## config.mk

```make
export PLATFORM = ihp-sg13g2
export DESIGN_NAME = sop_pla_pipe_flat
export DESIGN_NICKNAME = d
export VERILOG_FILES = /design/src/rtl/sop_pla_pipe_if.sv /design/src/rtl/sop_pla_pipe.sv /design/src/flat_wrapper.sv
export SDC_FILE = /design/constraint.sdc
export NUM_CORES = 1
export LEC_CHECK = 0
export BUFFER_PORTS_ARGS = -buffer_cell sg13g2_buf_2
export CORE_MARGIN = 17
export CORE_UTILIZATION = 48
export CTS_CLUSTER_DIAMETER = 30
export DETAILED_ROUTE_END_ITERATION = 8
export GPL_ROUTABILITY_DRIVEN = 1
export PLACE_DENSITY = 0.7
export REMOVE_ABC_BUFFERS = 1
export SETUP_SLACK_MARGIN = 0.02
export SLEW_MARGIN = 20
export SYNTH_ARGS = -nofsm -noshare
export SYNTH_HDL_FRONTEND = slang
export SYNTH_SLANG_ARGS = --single-unit
```

## constraint.sdc

```tcl
create_clock -name clk -period 2.5 [get_ports clk]
set_input_delay 0.125 -clock clk [delete_from_list [all_inputs] [get_ports clk]]
set_output_delay 0.125 -clock clk [all_outputs]
set_load 0.05 [all_outputs]
```

## src/rtl/sop_pla_pipe_if.sv

```systemverilog
// sop_pla_pipe_if: bundle of all handshake/bus signals of sop_pla_pipe.
//   in_valid/in_ready/in_data      input vector stream
//   out_valid/out_ready/out_data   SOP result stream
//   cfg_we/cfg_ready/cfg_addr/cfg_data/cfg_err   config-write port
// slave  = the PLA block, master = the requester/consumer side.
interface sop_pla_pipe_if #(
  parameter int N_IN   = 3,
  parameter int N_TERM = 4,
  parameter int N_OUT  = 1
);
  localparam int CW = (2*N_IN+1 > N_TERM) ? 2*N_IN+1 : N_TERM;
  localparam int AW = (N_TERM+N_OUT > 2) ? $clog2(N_TERM+N_OUT) : 1;

  logic              in_valid;
  logic              in_ready;
  logic [N_IN-1:0]   in_data;
  logic              out_valid;
  logic              out_ready;
  logic [N_OUT-1:0]  out_data;
  logic              cfg_we;
  logic              cfg_ready;
  logic [AW-1:0]     cfg_addr;
  logic [CW-1:0]     cfg_data;
  logic              cfg_err;

  modport slave (
    input  in_valid, in_data, out_ready, cfg_we, cfg_addr, cfg_data,
    output in_ready, out_valid, out_data, cfg_ready, cfg_err
  );
  modport master (
    output in_valid, in_data, out_ready, cfg_we, cfg_addr, cfg_data,
    input  in_ready, out_valid, out_data, cfg_ready, cfg_err
  );
endinterface

```

## src/rtl/sop_pla_pipe.sv

```systemverilog
// sop_pla_pipe: programmable sum-of-products evaluator, two pipeline stages.
//   clk    rising-edge clock
//   rst_n  asynchronous active-low reset
//   bus    sop_pla_pipe_if.slave: input stream, output stream, config port
// Stage 1 registers the product terms, stage 2 registers the OR planes.
// Term entry:   cfg_data[0]=en, [N_IN:1]=mask, [2*N_IN:N_IN+1]=val.
// Output entry: cfg_data[N_TERM-1:0]=or_sel.
module sop_pla_pipe #(
  parameter int N_IN   = 3,
  parameter int N_TERM = 4,
  parameter int N_OUT  = 1
) (
  input  logic             clk,
  input  logic             rst_n,
  sop_pla_pipe_if.slave    bus
);
  localparam int AW = (N_TERM+N_OUT > 2) ? $clog2(N_TERM+N_OUT) : 1;

  logic [N_TERM-1:0]            r_en;
  logic [N_TERM-1:0][N_IN-1:0]  r_mask;
  logic [N_TERM-1:0][N_IN-1:0]  r_val;
  logic [N_OUT-1:0][N_TERM-1:0] r_or_sel;
  logic [N_TERM-1:0]            r_s1_prod;
  logic                         r_s1_valid;
  logic                         r_s2_valid;
  logic [N_OUT-1:0]             r_out_data;
  logic                         r_cfg_err;

  logic              w_cfg_ready, w_cfg_take, w_in_ready, w_in_fire, w_s2_load;
  logic              w_addr_ok;
  logic [N_TERM-1:0] w_prod;
  logic [N_OUT-1:0]  w_sop;

  // Config may only land while nothing is in flight, so no vector ever
  // straddles two configurations.
  assign w_cfg_ready = !r_s1_valid && !r_s2_valid;
  assign w_cfg_take  = bus.cfg_we && w_cfg_ready;
  assign w_s2_load   = r_s1_valid && (!r_s2_valid || bus.out_ready);
  // A config write steals the cycle from the input stream.
  assign w_in_ready  = (!r_s1_valid || w_s2_load) && !w_cfg_take;
  assign w_in_fire   = bus.in_valid && w_in_ready;

  assign bus.in_ready  = w_in_ready;
  assign bus.cfg_ready = w_cfg_ready;
  assign bus.out_valid = r_s2_valid;
  assign bus.out_data  = r_out_data;
  assign bus.cfg_err   = r_cfg_err;

  // AND plane: a bit with mask=0 is don't-care, otherwise must equal val.
  always_comb begin
    w_prod = '0;
    for (int t = 0; t < N_TERM; t++)
      w_prod[t] = r_en[t] & (&(~r_mask[t] | ~(bus.in_data ^ r_val[t])));
  end

  // OR plane on the registered terms.
  always_comb begin
    w_sop = '0;
    for (int o = 0; o < N_OUT; o++)
      w_sop[o] = |(r_s1_prod & r_or_sel[o]);
  end

  always_comb begin
    w_addr_ok = 1'b0;
    for (int a = 0; a < N_TERM+N_OUT; a++)
      if (bus.cfg_addr == AW'(a)) w_addr_ok = 1'b1;
  end

  // Config arrays; an out-of-range address matches no entry.
  always_ff @(posedge clk or negedge rst_n) begin
    if (!rst_n) begin
      r_en      <= '0;
      r_mask    <= '0;
      r_val     <= '0;
      r_or_sel  <= '0;
      r_cfg_err <= 1'b0;
    end else begin
      r_cfg_err <= w_cfg_take && !w_addr_ok;
      if (w_cfg_take) begin
        for (int t = 0; t < N_TERM; t++)
          if (bus.cfg_addr == AW'(t)) begin
            r_en[t]   <= bus.cfg_data[0];
            r_mask[t] <= bus.cfg_data[N_IN:1];
            r_val[t]  <= bus.cfg_data[2*N_IN:N_IN+1];
          end
        for (int o = 0; o < N_OUT; o++)
          if (bus.cfg_addr == AW'(N_TERM+o))
            r_or_sel[o] <= bus.cfg_data[N_TERM-1:0];
      end
    end
  end

  // Pipeline: stage 2 holds while stalled, stage 1 drains into it when it can.
  always_ff @(posedge clk or negedge rst_n) begin
    if (!rst_n) begin
      r_s1_prod  <= '0;
      r_s1_valid <= 1'b0;
      r_s2_valid <= 1'b0;
      r_out_data <= '0;
    end else begin
      if (w_in_fire) begin
        r_s1_prod  <= w_prod;
        r_s1_valid <= 1'b1;
      end else if (w_s2_load) begin
        r_s1_valid <= 1'b0;
      end
      if (w_s2_load) begin
        r_out_data <= w_sop;
        r_s2_valid <= 1'b1;
      end else if (bus.out_ready) begin
        r_s2_valid <= 1'b0;
      end
    end
  end
endmodule

```

## src/flat_wrapper.sv

```systemverilog
// flat-port wrapper written by rule: the top's interface ports become plain ports
module sop_pla_pipe_flat 
#(
  parameter int N_IN   = 3,
  parameter int N_TERM = 4,
  parameter int N_OUT  = 1
)
  (clk, rst_n, bus_in_valid, bus_in_data, bus_out_ready, bus_cfg_we, bus_cfg_addr, bus_cfg_data, bus_in_ready, bus_out_valid, bus_out_data, bus_cfg_ready, bus_cfg_err);
  sop_pla_pipe_if #(.N_IN(N_IN), .N_TERM(N_TERM), .N_OUT(N_OUT)) bus_i ();
  input  logic clk;
  input  logic rst_n;
  input wire logic [$bits(bus_i.in_valid)-1:0] bus_in_valid;
  input wire logic [$bits(bus_i.in_data)-1:0] bus_in_data;
  input wire logic [$bits(bus_i.out_ready)-1:0] bus_out_ready;
  input wire logic [$bits(bus_i.cfg_we)-1:0] bus_cfg_we;
  input wire logic [$bits(bus_i.cfg_addr)-1:0] bus_cfg_addr;
  input wire logic [$bits(bus_i.cfg_data)-1:0] bus_cfg_data;
  output wire logic [$bits(bus_i.in_ready)-1:0] bus_in_ready;
  output wire logic [$bits(bus_i.out_valid)-1:0] bus_out_valid;
  output wire logic [$bits(bus_i.out_data)-1:0] bus_out_data;
  output wire logic [$bits(bus_i.cfg_ready)-1:0] bus_cfg_ready;
  output wire logic [$bits(bus_i.cfg_err)-1:0] bus_cfg_err;
  assign bus_i.in_valid = bus_in_valid;
  assign bus_i.in_data = bus_in_data;
  assign bus_i.out_ready = bus_out_ready;
  assign bus_i.cfg_we = bus_cfg_we;
  assign bus_i.cfg_addr = bus_cfg_addr;
  assign bus_i.cfg_data = bus_cfg_data;
  assign bus_in_ready = bus_i.in_ready;
  assign bus_out_valid = bus_i.out_valid;
  assign bus_out_data = bus_i.out_data;
  assign bus_cfg_ready = bus_i.cfg_ready;
  assign bus_cfg_err = bus_i.cfg_err;
  sop_pla_pipe #(.N_IN(N_IN), .N_TERM(N_TERM), .N_OUT(N_OUT)) u_core (.clk(clk), .rst_n(rst_n), .bus(bus_i));
endmodule
```

## Word level (Yosys, flattened, before mapping)

Cells that the tools add are included.

| word-level totals | value |
|---|---|
| input bits | 18 |
| logic and storage cells | 77 |
| flip-flop bits (word level) | 40 |
| output and inout port bits | 5 |

| operators by class | value |
|---|---|
| mux-type cells | 9 |
| bitwise gates (word level) | 21 |
| equal/unequal tests | 4 |
| reduce and logical (&&, ||, !) cells | 25 |

Operators by type and width:

| cell | number |
|---|---|
| inverter 3 bit | 8 |
| bitwise OR 3 bit | 4 |
| AND reduction 3 bit | 4 |
| XOR 3 bit | 4 |
| AND reduction 2 bit | 5 |
| two-way mux 1 bit | 9 |
| == test 3 x 2 -> 1 bit (second input constant) | 2 |
| logical AND 1 bit | 6 |
| AND 1 bit | 4 |
| AND 4 bit | 1 |
| zero test 1 bit | 4 |
| nonzero test 2 bit | 2 |
| OR reduction 4 bit | 1 |
| == test 3 x 1 -> 1 bit (second input constant) | 1 |
| == test 3 bit (second input constant) | 1 |
| zero test 3 bit | 1 |
| logical OR 1 bit | 2 |

## Depth between registers and ports, before layout

Gate-level depths: netlist of run 1.

| depth | value |
|---|---|
| depth in word-level cells | 8 |
| gate-level depth with buffers | 6 |
| depth with buffers taken out | 5 |

## Worst setup path after synthesis of run 1

Ideal clock, no wire load.

| timing path | value |
|---|---|
| path type | register -> register |
| start point | reg u_core.r_s2_valid (netlist: u_core.bus.out_valid) |
| end point | reg u_core.r_s1_prod[1] |
| stages on the path, launching flop included | 6 |
| library setup time | 118 ps |
| path buffers | 0 |
| period minus slack after synthesis | 1564 ps |
| setup slack | 936 ps |
| arrival | 1446 ps |
| required time | 2382 ps |
| cells stage by stage | dfrbpq_1 > or2_2 > inv_1 > a22oi_1 > nand2_2 > mux2_1 |

| between the ends | value |
|---|---|
| word-level cells in the longest chain between the ends | 6 |
| elaborated cells between the ends (all ways) | 9 |
| classes of those cells | reduce/logical (9) |

Ends and longest elaborated chain:

| item | RTL line | RTL |
|---|---|---|
| from (decl) | sop_pla_pipe.sv:25 | `logic r_s2_valid;` |
| from (signal assigned) | sop_pla_pipe.sv:98 | `r_s2_valid <= 1'b0;` |
| from (signal assigned) | sop_pla_pipe.sv:109 | `r_s2_valid <= 1'b1;` |
| from (signal assigned) | sop_pla_pipe.sv:111 | `r_s2_valid <= 1'b0;` |
| zero test 1 bit | sop_pla_pipe.sv:36 | `assign w_cfg_ready = !r_s1_valid && !r_s2_valid;` |
| logical AND 1 bit | sop_pla_pipe.sv:36 |  |
| net bus_cfg_ready | flat_wrapper.sv:21 | `output wire logic [$bits(bus_i.cfg_ready)-1:0] bus_cfg_ready;` |
| logical AND 1 bit | sop_pla_pipe.sv:37 | `assign w_cfg_take = bus.cfg_we && w_cfg_ready;` |
| zero test 1 bit | sop_pla_pipe.sv:40 | `assign w_in_ready = (!r_s1_valid \|\| w_s2_load) && !w_cfg_take;` |
| logical AND 1 bit | sop_pla_pipe.sv:40 |  |
| net bus_in_ready | flat_wrapper.sv:18 | `output wire logic [$bits(bus_i.in_ready)-1:0] bus_in_ready;` |
| logical AND 1 bit | sop_pla_pipe.sv:41 | `assign w_in_fire = bus.in_valid && w_in_ready;` |
| to (signal assigned) | sop_pla_pipe.sv:102 | `r_s1_prod <= w_prod;` |
| to (decl) | sop_pla_pipe.sv:23 | `logic [N_TERM-1:0] r_s1_prod;` |

The timed path passes the listed nets, and every way through them passes these cells.
A chain may end at the register's enable or synchronous reset.

## Final worst setup path of run 1

| timing path | value |
|---|---|
| start point | reg u_core.r_s1_valid |
| end point | reg u_core.r_mask[9] (netlist name) |

| between the ends | value |
|---|---|
| word-level cells in the longest chain between the ends | 4 |

Ends and longest elaborated chain:

| item | RTL line | RTL |
|---|---|---|
| from (decl) | sop_pla_pipe.sv:24 | `logic r_s1_valid;` |
| from (signal assigned) | sop_pla_pipe.sv:97 | `r_s1_valid <= 1'b0;` |
| from (signal assigned) | sop_pla_pipe.sv:103 | `r_s1_valid <= 1'b1;` |
| from (signal assigned) | sop_pla_pipe.sv:105 | `r_s1_valid <= 1'b0;` |
| zero test 1 bit | sop_pla_pipe.sv:36 |  |
| logical AND 1 bit | sop_pla_pipe.sv:36 |  |
| logical AND 1 bit | sop_pla_pipe.sv:37 |  |
| AND reduction 2 bit (no source line) | -- |  |
| to (signal, indexed assignment) | sop_pla_pipe.sv:83 | `r_mask[t] <= bus.cfg_data[N_IN:1];` |
| to (decl) | sop_pla_pipe.sv:20 | `logic [N_TERM-1:0][N_IN-1:0] r_mask;` |

Every way passes these cells.

==> impl_results.rst, run 1 <==
.. list-table::
   :header-rows: 1

   * - Metric
     - Value
   * - Library cell with the largest summed area after synthesis
     - dfrbpq_1
   * - Remaining global-route overflow
     - 0
   * - Worst-path maximum fanout
     - 7
   * - Period utilization
     - 54.95%
   * - Worst endpoint data arrival time
     - 1.48 ns
   * - Worst-case setup slack after placement
     - roughly 1.1 ns
   * - Count of cell types in the netlist
     - 21
   * - Number of buffers added by the clock tree synthesis step
     - 9
   * - Maximum clock path buffer count
     - 2
   * - Total via count after detailed routing
     - between 1000 and 1500
   * - H-tree depth
     - 3
   * - Dominant cell by count in the synthesized netlist
     - dfrbpq_1
   * - Metal2 routed wirelength after detailed routing
     - ~2900 µm
   * - RSZ-0062 raised after global routing
     - false
   * - Post-CTS Setup Repair Bufs
     - 0
   * - Global routing usage summed across all routing layers
     - about 5.8%
   * - Final net count
     - ~180
   * - Num ports
     - 23
   * - Peak supply drop
     - roughly 0.0013 V
   * - # diodes
     - 0
   * - Count of buffers from port buffering
     - 22
   * - Initial antenna violation count
     - 0
   * - Clock transition at the registers of the reported paths
     - 0.04 ns
   * - Fraction of post-synthesis cell area in the top cell type by area
     - between 60% and 70%
   * - Path category of the worst min-delay check
     - in -> reg
   * - CTS tree
     - done
   * - Tmin final
     - around 1.4 ns
   * - Post-DR vias/cell
     - ~6.7
   * - Syn-to-layout area delta
     - 10.43%
   * - Clock skew after layout
     - ~0.0031 ns
   * - Floorplan row count
     - 21
   * - Setup-failing EPs final
     - 0
   * - Most used standard cells in the synthesized netlist
     - 40 x dfrbpq_1, 31 x mux2_1, 8 x xor2_1
   * - Buffer type at the clock tree root
     - buf_4
   * - Final routed wirelength across all metal layers
     - ~5200 µm
   * - Number of max-fanout violations in the final report
     - 0
   * - Critical Path, Cell by Cell
     - or2_2 -> nor2_1 -> nand4_1 -> mux2_1
   * - Primary FF master, synth
     - dfrbpq_1
   * - Netlist Area Pre-Place
     - 3201 µm²
   * - Number of register bits inferred by synthesis
     - 40
   * - Final slew viol count
     - 0
   * - Seq/Total Area, Yosys
     - between 60% and 70%
   * - Endpoint required time on the critical path
     - approximately 2.6 ns
   * - Mean post-synth cell area
     - ~25 µm²
   * - Hold buffer count at CTS
     - 0
   * - Wire length per cell
     - 32.10 µm
   * - Worst-Skew Late Latency
     - between 0.2 and 0.25 ns
   * - Status
     - complete, no violations
   * - Width of the die
     - approximately 120 µm
   * - Yosys synthesis warning count
     - 1
   * - Worst hold-check slack
     - 0.09830 ns
   * - Starting density of the core
     - 49.70%
   * - Clock sink total
     - 40
   * - Largest cells by area after synthesis
     - dfrbpq_1 61%, mux2_1 18%, xor2_1 3.6%
   * - Element type at the critical path start
     - register
   * - Detailed placement HPWL
     - 3962 µm
   * - Post-cts sizing count
     - 0
   * - Final-layout fill cell count
     - around 330
   * - Power after layout
     - ~1700 µW
   * - Leakage power of the design
     - between 0.2 and 0.25 µW
   * - Fin. Hold Viols
     - 0
   * - Total Metal3 wirelength after detailed routing
     - ~2200 µm
   * - Syn Inst Count
     - between 100 and 150
   * - Routability congestion estimate
     - approximately 0.46
   * - Detailed Routing Iterations Pass 1
     - 4
   * - Worst-case setup margin in the final layout
     - 1.126 ns
   * - Cell with the largest stage delay on the worst path
     - nand4_1
   * - Die extent in y
     - around 120 µm
   * - Number of DRC violations after detailed-routing iteration 0
     - slightly above 60
   * - Routed Metal4 length
     - ~150 µm
   * - Critical path start-end classification
     - reg -> reg
   * - Number of global-route vias before repair
     - 1212
   * - Headroom to the max-slew limit
     - 76.00%
   * - Maximum number of pins on one net before global-route repair
     - 9
   * - PwrDens
     - between 400 and 500 nW/µm²
   * - Floorplan core area
     - around 6400 µm²
   * - Count of nets left with antenna violations after detail routing
     - 0
   * - Upper clock frequency limit
     - between 700 and 800 MHz
   * - Max capacitance violation total
     - 0
   * - Count of unresolved DRC violations after routing
     - 0
   * - Global-route wire length before repair
     - approximately 8300 µm
   * - Number of tap cells inserted
     - 0
   * - Post-route core utilization
     - between 50% and 60%
   * - Die footprint
     - around 13000 µm²
   * - Proportion of layout cells with a drive suffix above 1
     - 24.54%
   * - Aggregate negative setup slack
     - 0 ns
   * - Category of the worst setup path capture point
     - register
   * - Measured slew at the worst slew-check pin
     - 0.6017 ns
   * - CP max stage delay
     - about 0.53 ns
routing by layer:
layer / part of all wire, % / global-route usage [%] / vias up
Metal3: 42 / 8.773 / 31
Metal1: - / - / 561
Metal5: 0 / 0 / -
Metal2: 55 / 15.43 / 503
Metal4: 2.8 / 0 / 0
state kept, by name, indices dropped and copies added, names as in the netlist:
name / count
u_core.bus.cfg_err: 1
u_core.bus.out_data: 1
u_core.bus.out_valid: 1
u_core.r_en: 4
u_core.r_mask: 12
u_core.r_or_sel: 4
u_core.r_s1_prod: 4
u_core.r_s1_valid: 1
u_core.r_val: 12
report_power, final:
part | switching (µW) | internal, µW
clock network | 137 | 132
registers | 70.4 | 1120
logic | 114 | 140
final timing paths:
path,from,to,slack (ns),cells past startpoint
setup reg to reg,u_core.r_s1_valid,u_core.r_mask[9],1.13,4
min in group asynchronous,rst_n,u_core.r_mask[11],0.14,1
setup / recovery,u_core.r_s1_valid,u_core.r_mask[9],1.13,4
hold / removal,bus_cfg_we,u_core.bus.cfg_err,0.1,3
hold reg to reg,u_core.bus.out_data,u_core.bus.out_data,0.29,2
max in group asynchronous,rst_n,u_core.r_val[6],1.85,3
cell families (layout without fill, tap and decap cells):
logic type / after synthesis / count (layout) / share of synthesized area, %
mux: 35 / 35 / 20.07
buf+inv: 10 / 43 / 2.211
xor+xnor: 12 / 12 / 5.442
compound gates: 15 / 15 / 5.099
simple gates: 18 / 18 / 5.953
flops: 40 / 40 / 61.23
metrics by stage:
step,instances,cell area [µm²]
after CTS,163,3534
after global routing,163,3534
after global placement,154,3404
after floorplan,127,3168
after detailed placement,154,3404
final,163,3534
placed cells by master, fill, tap and decap left out:
master / instances
or3_2: 1
nor2b_1: 2
o21ai_1: 7
a21oi_1: 1
nand2_2: 1
nor2_1: 2
inv_1: 7
a221oi_1: 4
nand2b_1: 1
nor4_2: 2
xor2_1: 8
or2_2: 1
dfrbpq_1: 40
nand2_1: 5
mux2_2: 4
buf_2: 22
xnor2_1: 4
buf_4: 9
buf_1: 5
nand4_1: 3
a22oi_1: 3
mux2_1: 31
critical path, delay by kind of cell (launching register included):
| kind | cells | cell delay (ns) |
|---|---|---|
| AND/OR/NAND/NOR | 3 | 0.80 |
| flip-flops | 1 | 0.21 |
| multiplexers | 1 | 0.25 |
layout make-up:
type,count,area [µm²],area share (%)
Inverter,7,38.10,1.078
Timing Repair Buffer,27,235.9,6.674
Multi-Input combinational cell,80,1170,33.11
Sequential cell,40,1960,55.44
Clock buffer,9,130.6,3.696
(Power assumes the default switching activity.)
==> inputs of run 2 (changes only) <==
- clock period: 2.5 -> 1.3 ns (I/O delays scaled with it)
==> impl_results.rst, run 2 (synthesized netlist as in run 1, its figures left out) <==
.. list-table::
   :header-rows: 1

   * - Metric
     - Value
   * - Status
     - complete, no violations
   * - Detailed placement HPWL
     - 3981 µm (+0.48%)
   * - Routed Metal4 length
     - 66 µm (-56%)
   * - Worst hold-check slack
     - 0.04274 ns (-0.05556 ns)
   * - Measured slew at the worst slew-check pin
     - 0.2156 ns (-0.3862 ns)
   * - Count of unresolved DRC violations after routing
     - 0 (unchanged)
   * - Category of the worst setup path capture point
     - register
   * - Remaining global-route overflow
     - 0 (unchanged)
   * - Final slew viol count
     - 0 (unchanged)
   * - Largest registers in the final layout
     - u_core.r_mask: 12 flops, u_core.r_val: 12 flops
   * - Die footprint
     - 13380 µm² (unchanged)
   * - Placed instance area
     - 3444 µm² (+1.2%)
   * - Leakage power of the design
     - 0.1982 µW (-2.9%)
   * - Headroom to the max-slew limit
     - 91.40% (+15 points)
   * - Tmin final
     - 1.104 ns (-0.2695 ns)
   * - Width of the die
     - 115.7 µm (unchanged)
   * - Detailed Routing Iterations Pass 1
     - 3 (-1)
   * - Element type at the critical path start
     - register
   * - # diodes
     - 0 (unchanged)
   * - Post-cts sizing count
     - 0 (unchanged)
   * - Number of tap cells inserted
     - 0 (unchanged)
   * - H-tree depth
     - 3 (unchanged)
   * - Number of buffers added by the clock tree synthesis step
     - 9 (unchanged)
   * - CTS tree
     - done
   * - Sequential fraction of design power
     - 69.6% (+0.2 points)
   * - Syn-to-layout area delta
     - 11.68%
   * - Post-route standard cell area excluding fillers
     - 3574 µm² (+1.1%)
   * - Final routed wirelength across all metal layers
     - 5175 µm (-1.1%)
   * - Num ports
     - 23 (unchanged)
   * - Number of max-fanout violations in the final report
     - 0 (unchanged)
   * - Peak supply drop
     - 0.004239 V (+220%)
   * - Worst R2R Setup Slack
     - 0.20 ns (-0.93 ns)
   * - Net Switching
     - 611.0 µW (+90%)
   * - Starting density of the core
     - 49.70% (unchanged)
   * - Worst-Skew Late Latency
     - 0.22 ns (about the same)
   * - Most common cell after layout, fill and taps aside
     - dfrbpq_1
   * - Wire length per cell
     - 30.99 µm (-3.5%)
   * - R2R Path End
     - u_core.r_en[3]
   * - Post-CTS Setup Repair Bufs
     - 0 (unchanged)
   * - Clock skew after layout
     - 0.003667 ns (+0.0005693 ns)
   * - Fraction of power spent switching nets
     - 18.56% (-0.21 points)
   * - Maximum clock path buffer count
     - 2 (unchanged)
   * - Crit. Startpoint
     - u_core.r_s1_valid
   * - Metal2 routed wirelength after detailed routing
     - 2983 µm (+4.0%)
   * - Post-DR vias/cell
     - 6.623 (-1.4%)
   * - Clock transition at the registers of the reported paths
     - 0.04 ns (about the same)
   * - Path category of the worst min-delay check
     - in -> reg
   * - Initial antenna violation count
     - 0 (unchanged)
   * - Worst-path maximum fanout
     - 7 (unchanged)
   * - Leading cell types in the layout, fill and taps excluded
     - 40 x dfrbpq_1, 31 x mux2_1, 24 x buf_2
   * - Proportion of layout cells with a drive suffix above 1
     - 25.75% (+1.2 points)
   * - Floorplan core area
     - 6439 µm² (unchanged)
   * - Final net count
     - 187 (+2.2%)
   * - Worst setup path endpoint
     - u_core.r_en[3]
   * - Routability congestion estimate
     - 0.4597 (-0.11%)
   * - Clock sink total
     - 40 (unchanged)
   * - Share of total power in combinational logic
     - 14.8% (about the same)
   * - RSZ-0062 raised after global routing
     - false
   * - Global-route wire length before repair
     - 8323 µm (+0.62%)
   * - Aggregate negative setup slack
     - 0 ns (unchanged)
   * - Number of DRC violations after detailed-routing iteration 0
     - 76 (+23%)
   * - Cell count of the worst reg-to-reg path
     - 5 (+1)
   * - Total via count after detailed routing
     - 1106 (+1.0%)
   * - Number of global-route vias before repair
     - 1247 (+2.9%)
   * - Setup-failing EPs final
     - 0 (unchanged)
   * - Fin. Hold Viols
     - 0 (unchanged)
   * - Buffer type at the clock tree root
     - buf_4
   * - Count of nets left with antenna violations after detail routing
     - 0 (unchanged)
   * - Maximum number of pins on one net before global-route repair
     - 9 (unchanged)
   * - PwrDens
     - 920.9 nW/µm² (+90%)
   * - Count of buffers from port buffering
     - 22 (unchanged)
   * - Period utilization
     - 84.94% (+30 points)
   * - Critical path start-end classification
     - reg -> reg
   * - Final-layout fill cell count
     - 338 (+1.8%)
   * - Global routing usage summed across all routing layers
     - 5.789% (-0.038 points)
   * - Source of the worst register-to-register timing path
     - u_core.r_s1_valid
   * - Worst endpoint data arrival time
     - 1.21 ns (-0.27 ns)
   * - Max capacitance violation total
     - 0 (unchanged)
   * - Internal Pwr Total
     - 2681 µW (+92%)
   * - Endpoint required time on the critical path
     - 1.41 ns (-1.19 ns)
   * - Post-route core utilization
     - 55.51% (+0.62 points)
   * - Upper clock frequency limit
     - 905.6 MHz (+24%)
   * - Die extent in y
     - 115.7 µm (unchanged)
   * - Hold buffer count at CTS
     - 0 (unchanged)
   * - Proportion of power drawn by the clock network
     - 15.6% (about the same)
   * - Floorplan row count
     - 21 (unchanged)
   * - Total Metal3 wirelength after detailed routing
     - 2124 µm (-4.1%)
## run 2: cell count changes in the layout (fill, tap and decap cells not counted), sizes merged
cell,before,now
buf,36,40
## run 2: per-layer routing
layer	GRT usage, %	share of wire (%)
Metal3	8.277	41
Metal5	0	0
Metal2	15.93	58
Metal4	0	1.3
## run 2: final cells by class
cell class | count | area (µm²) | area share (%)
clock buffers | 9 | 130.6 | 3.655
multi-input cells | 80 | 1170 | 32.74
inverters | 7 | 38.10 | 1.066
repair buffers | 31 | 275.8 | 7.716
flip-flops and latches | 40 | 1960 | 54.82
## run 2: per-stage QoR
step / setup slack (ns) / cells / total power, µW
6_report: 0.1958 / 167 / 3292
5_1_grt: 0.1262 / 167 / 3426
4_1_cts: 0.2011 / 167 / 3308
3_5_place_dp: 0.2199 / 158 / 2798
3_3_place_gp: 0.2676 / 158 / 2775
2_1_floorplan: -0.2641 / 127 / 2621
## run 2: worst max-delay path, stage by stage (launching register included)
cell	delay, ns
dfrbpq_1	0.21
or2_2	0.18
nor2_1	0.10
nand4_1	0.13
buf_1	0.19
mux2_1	0.18
## run 2: power groups by stage
| stage | Sequential, µW | Combinational [µW] | Clock, µW |
|---|---|---|---|
| after floorplan | 2290 | 328 | 0 |
| after global placement | 2300 | 474 | 0 |
| after detailed placement | 2310 | 488 | 0 |
| after CTS | 2290 | 492 | 525 |
| after global routing | 2320 | 536 | 573 |
| final | 2290 | 488 | 513 |
## run 2: how the worst min path moves through the flow
stage                          startpoint            endpoint  slack (ns)  cells after the start
after floorplan                bus_cfg_we  u_core.bus.cfg_err        0.15                      2
after global placement         bus_cfg_we  u_core.bus.cfg_err        0.25                      3
after detailed placement  bus_cfg_addr[2]  u_core.bus.cfg_err        0.27                      3
after CTS                 bus_cfg_addr[2]  u_core.bus.cfg_err        0.03                      3
after global routing      bus_cfg_addr[2]  u_core.bus.cfg_err        0.03                      3
final                     bus_cfg_addr[2]  u_core.bus.cfg_err        0.04                      3
==> inputs of run 3 (changes only) <==
- PLACE_DENSITY: 0.7 -> 0.73
- clock period: 1.3 -> 1 ns (I/O delays scaled with it)
==> impl_results.rst, run 3 (synthesized netlist as in run 1, its figures left out) <==
.. list-table::
   :header-rows: 1

   * - Metric
     - Value
   * - Element type at the critical path start
     - register
   * - Area of combinational cells with multiple inputs
     - 1178 µm² (+0.62%)
   * - Upper clock frequency limit
     - 1035 MHz (+14%)
   * - Starting density of the core
     - 49.70% (unchanged)
   * - Remaining global-route overflow
     - 0 (unchanged)
   * - Headroom to the max-slew limit
     - 91.17% (-0.23 points)
   * - Critical path buffer and inverter count
     - 2 (+1)
   * - Fin. Hold Viols
     - 0 (unchanged)
   * - Wire length per cell
     - 29.71 µm (-4.1%)
   * - Num ports
     - 23 (unchanged)
   * - Final slew viol count
     - 0 (unchanged)
   * - Detailed Routing Iterations Pass 1
     - 4 (+1)
   * - Endpoint required time on the critical path
     - 1.11 ns (-0.30 ns)
   * - Number of buffers added by the clock tree synthesis step
     - 9 (unchanged)
   * - Die extent in y
     - 115.7 µm (unchanged)
   * - Syn-to-layout area delta
     - 14.97%
   * - Final routed wirelength across all metal layers
     - 5140 µm (-0.68%)
   * - Most common cell after layout, fill and taps aside
     - dfrbpq_1
   * - H-tree depth
     - 3 (unchanged)
   * - Width of the die
     - 115.7 µm (unchanged)
   * - Hold path start
     - bus_cfg_addr[2]
   * - Post-DR vias/cell
     - 6.405 (-3.3%)
   * - Global routing usage summed across all routing layers
     - 5.752% (-0.038 points)
   * - Initial antenna violation count
     - 0 (unchanged)
   * - Path category of the worst min-delay check
     - in -> reg
   * - CP max stage delay
     - 0.18 ns (-0.03 ns)
   * - Worst-Skew Late Latency
     - 0.22 ns (about the same)
   * - Max capacitance violation total
     - 0 (unchanged)
   * - Leakage power of the design
     - 0.1966 µW (-0.81%)
   * - Peak supply drop
     - 0.006740 V (+59%)
   * - Detailed placement HPWL
     - 3987 µm (+0.16%)
   * - Worst hold-check slack
     - 0.03030 ns (-0.01244 ns)
   * - Measured slew at the worst slew-check pin
     - 0.2213 ns (+0.005730 ns)
   * - Clock skew after layout
     - 0.002526 ns (-0.001141 ns)
   * - Crit. Startpoint
     - u_core.bus.out_valid
   * - Kind of cell adding the most delay to the critical path
     - simple AND/OR/NAND/NOR gates
   * - Category of the worst setup path capture point
     - register
   * - Count of nets left with antenna violations after detail routing
     - 0 (unchanged)
   * - Final-layout fill cell count
     - 330 (-2.4%)
   * - Critical path start-end classification
     - reg -> reg
   * - Number of global-route vias before repair
     - 1243 (-0.32%)
   * - # diodes
     - 0 (unchanged)
   * - Total via count after detailed routing
     - 1108 (+0.18%)
   * - Tmin final
     - 0.9657 ns (-0.1385 ns)
   * - Maximum number of pins on one net before global-route repair
     - 9 (unchanged)
   * - Number of tap cells inserted
     - 0 (unchanged)
   * - Global-route wire length before repair
     - 8272 µm (-0.61%)
   * - Routability congestion estimate
     - 0.4558 (-0.85%)
   * - Source of the worst register-to-register timing path
     - u_core.bus.out_valid
   * - Clock transition at the registers of the reported paths
     - 0.04 ns (about the same)
   * - Proportion of layout cells with a drive suffix above 1
     - 27.75% (+2.0 points)
   * - Buffer type at the clock tree root
     - buf_4
   * - Worst endpoint data arrival time
     - 1.07 ns (-0.14 ns)
   * - FF/Latch Area
     - 1960 µm² (unchanged)
   * - RSZ-0062 raised after global routing
     - true
   * - Floorplan core area
     - 6439 µm² (unchanged)
   * - Die footprint
     - 13380 µm² (unchanged)
   * - Aggregate negative setup slack
     - 0 ns (unchanged)
   * - Critical Path, Cell by Cell
     - or2_2 -> buf_1 -> nor4_2 -> buf_8 -> mux2_1
   * - Clock sink total
     - 40 (unchanged)
   * - Number of max-fanout violations in the final report
     - 0 (unchanged)
   * - Largest registers in the final layout
     - u_core.r_mask: 12 flops, u_core.r_val: 12 flops
   * - Number of DRC violations after detailed-routing iteration 0
     - 69 (-9.2%)
   * - Final net count
     - 193 (+3.2%)
   * - Count of unresolved DRC violations after routing
     - 0 (unchanged)
   * - CTS tree
     - done
   * - Floorplan row count
     - 21 (unchanged)
   * - Worst-path maximum fanout
     - 7 (unchanged)
   * - Cell with the largest stage delay on the worst path
     - dfrbpq_1
   * - Count of buffers from port buffering
     - 22 (unchanged)
   * - Period utilization
     - 96.57% (+12 points)
   * - PwrDens
     - 1171 nW/µm² (+27%)
   * - Maximum clock path buffer count
     - 2 (unchanged)
   * - Setup-failing EPs final
     - 0 (unchanged)
   * - Status
     - complete, no violations
   * - Leading cell types in the layout, fill and taps excluded
     - 40 x dfrbpq_1, 31 x mux2_1, 22 x buf_2
-- run 3: cell count changes in the layout (fill, tap and decap cells not counted), sizes merged --
cell,previous run,this run
buf,40,46
-- run 3: final cells by class --
cell class | count | area share (%)
clock buffers | 9 | 3.550
inverters | 7 | 1.085
multi-input cells | 80 | 32.00
flip-flops and latches | 40 | 53.25
repair buffers | 37 | 10.11
-- run 3: routing by layer --
| layer | share of wire, % | GRT usage, % | vias up | wire, µm |
|---|---|---|---|---|
| Metal1 | - | - | 585 | - |
| Metal2 | 55 | 15.08 | 500 | 2803 |
| Metal3 | 44 | 8.773 | 23 | 2249 |
| Metal4 | 1.7 | 0 | 0 | 87 |
| Metal5 | 0 | 0 | - | 0 |
-- run 3: timing repair --
action	in CTS	in global routing
hold buffers	0	0
endpoints found under the setup margin	4	23
gates resized for setup	0	5
pin swaps	1	6
setup buffers	0	2
-- run 3: where the power goes --
part           switching [µW]  internal, µW
Combinational             297           373
Sequential                169          2800
Clock                     339           329
-- run 3: path summary, 6_finish.rpt --
path	to	slack (ns)	cells after the start
worst max-delay path	u_core.r_mask[1]	0.03	5
min in group asynchronous	u_core.r_en[3]	0.06	1
max in group asynchronous	u_core.r_s1_prod[0]	0.60	3
worst min-delay path	u_core.bus.cfg_err	0.03	3
worst max register to register	u_core.r_mask[1]	0.03	5
worst min register to register	u_core.bus.out_data	0.29	2
-- run 3: worst min-delay path: stages --
cell and delay [ns]:
buf_2 0.09, nand2_2 0.04, nor2_1 0.04
-- run 3: metrics by stage --
step	total power, µW	utilization [%]	worst slack (ns)	cells	instance area, µm²
after global placement	3615	54.52	0.06611	162	3511
after global routing	4478	57.14	-0.01409	173	3680
after floorplan	3407	-	-0.5641	127	3168
after detailed placement	3648	54.52	0.01351	162	3511
final	4310	57.14	0.03426	173	3680
after CTS	4305	56.55	0.02103	171	3642
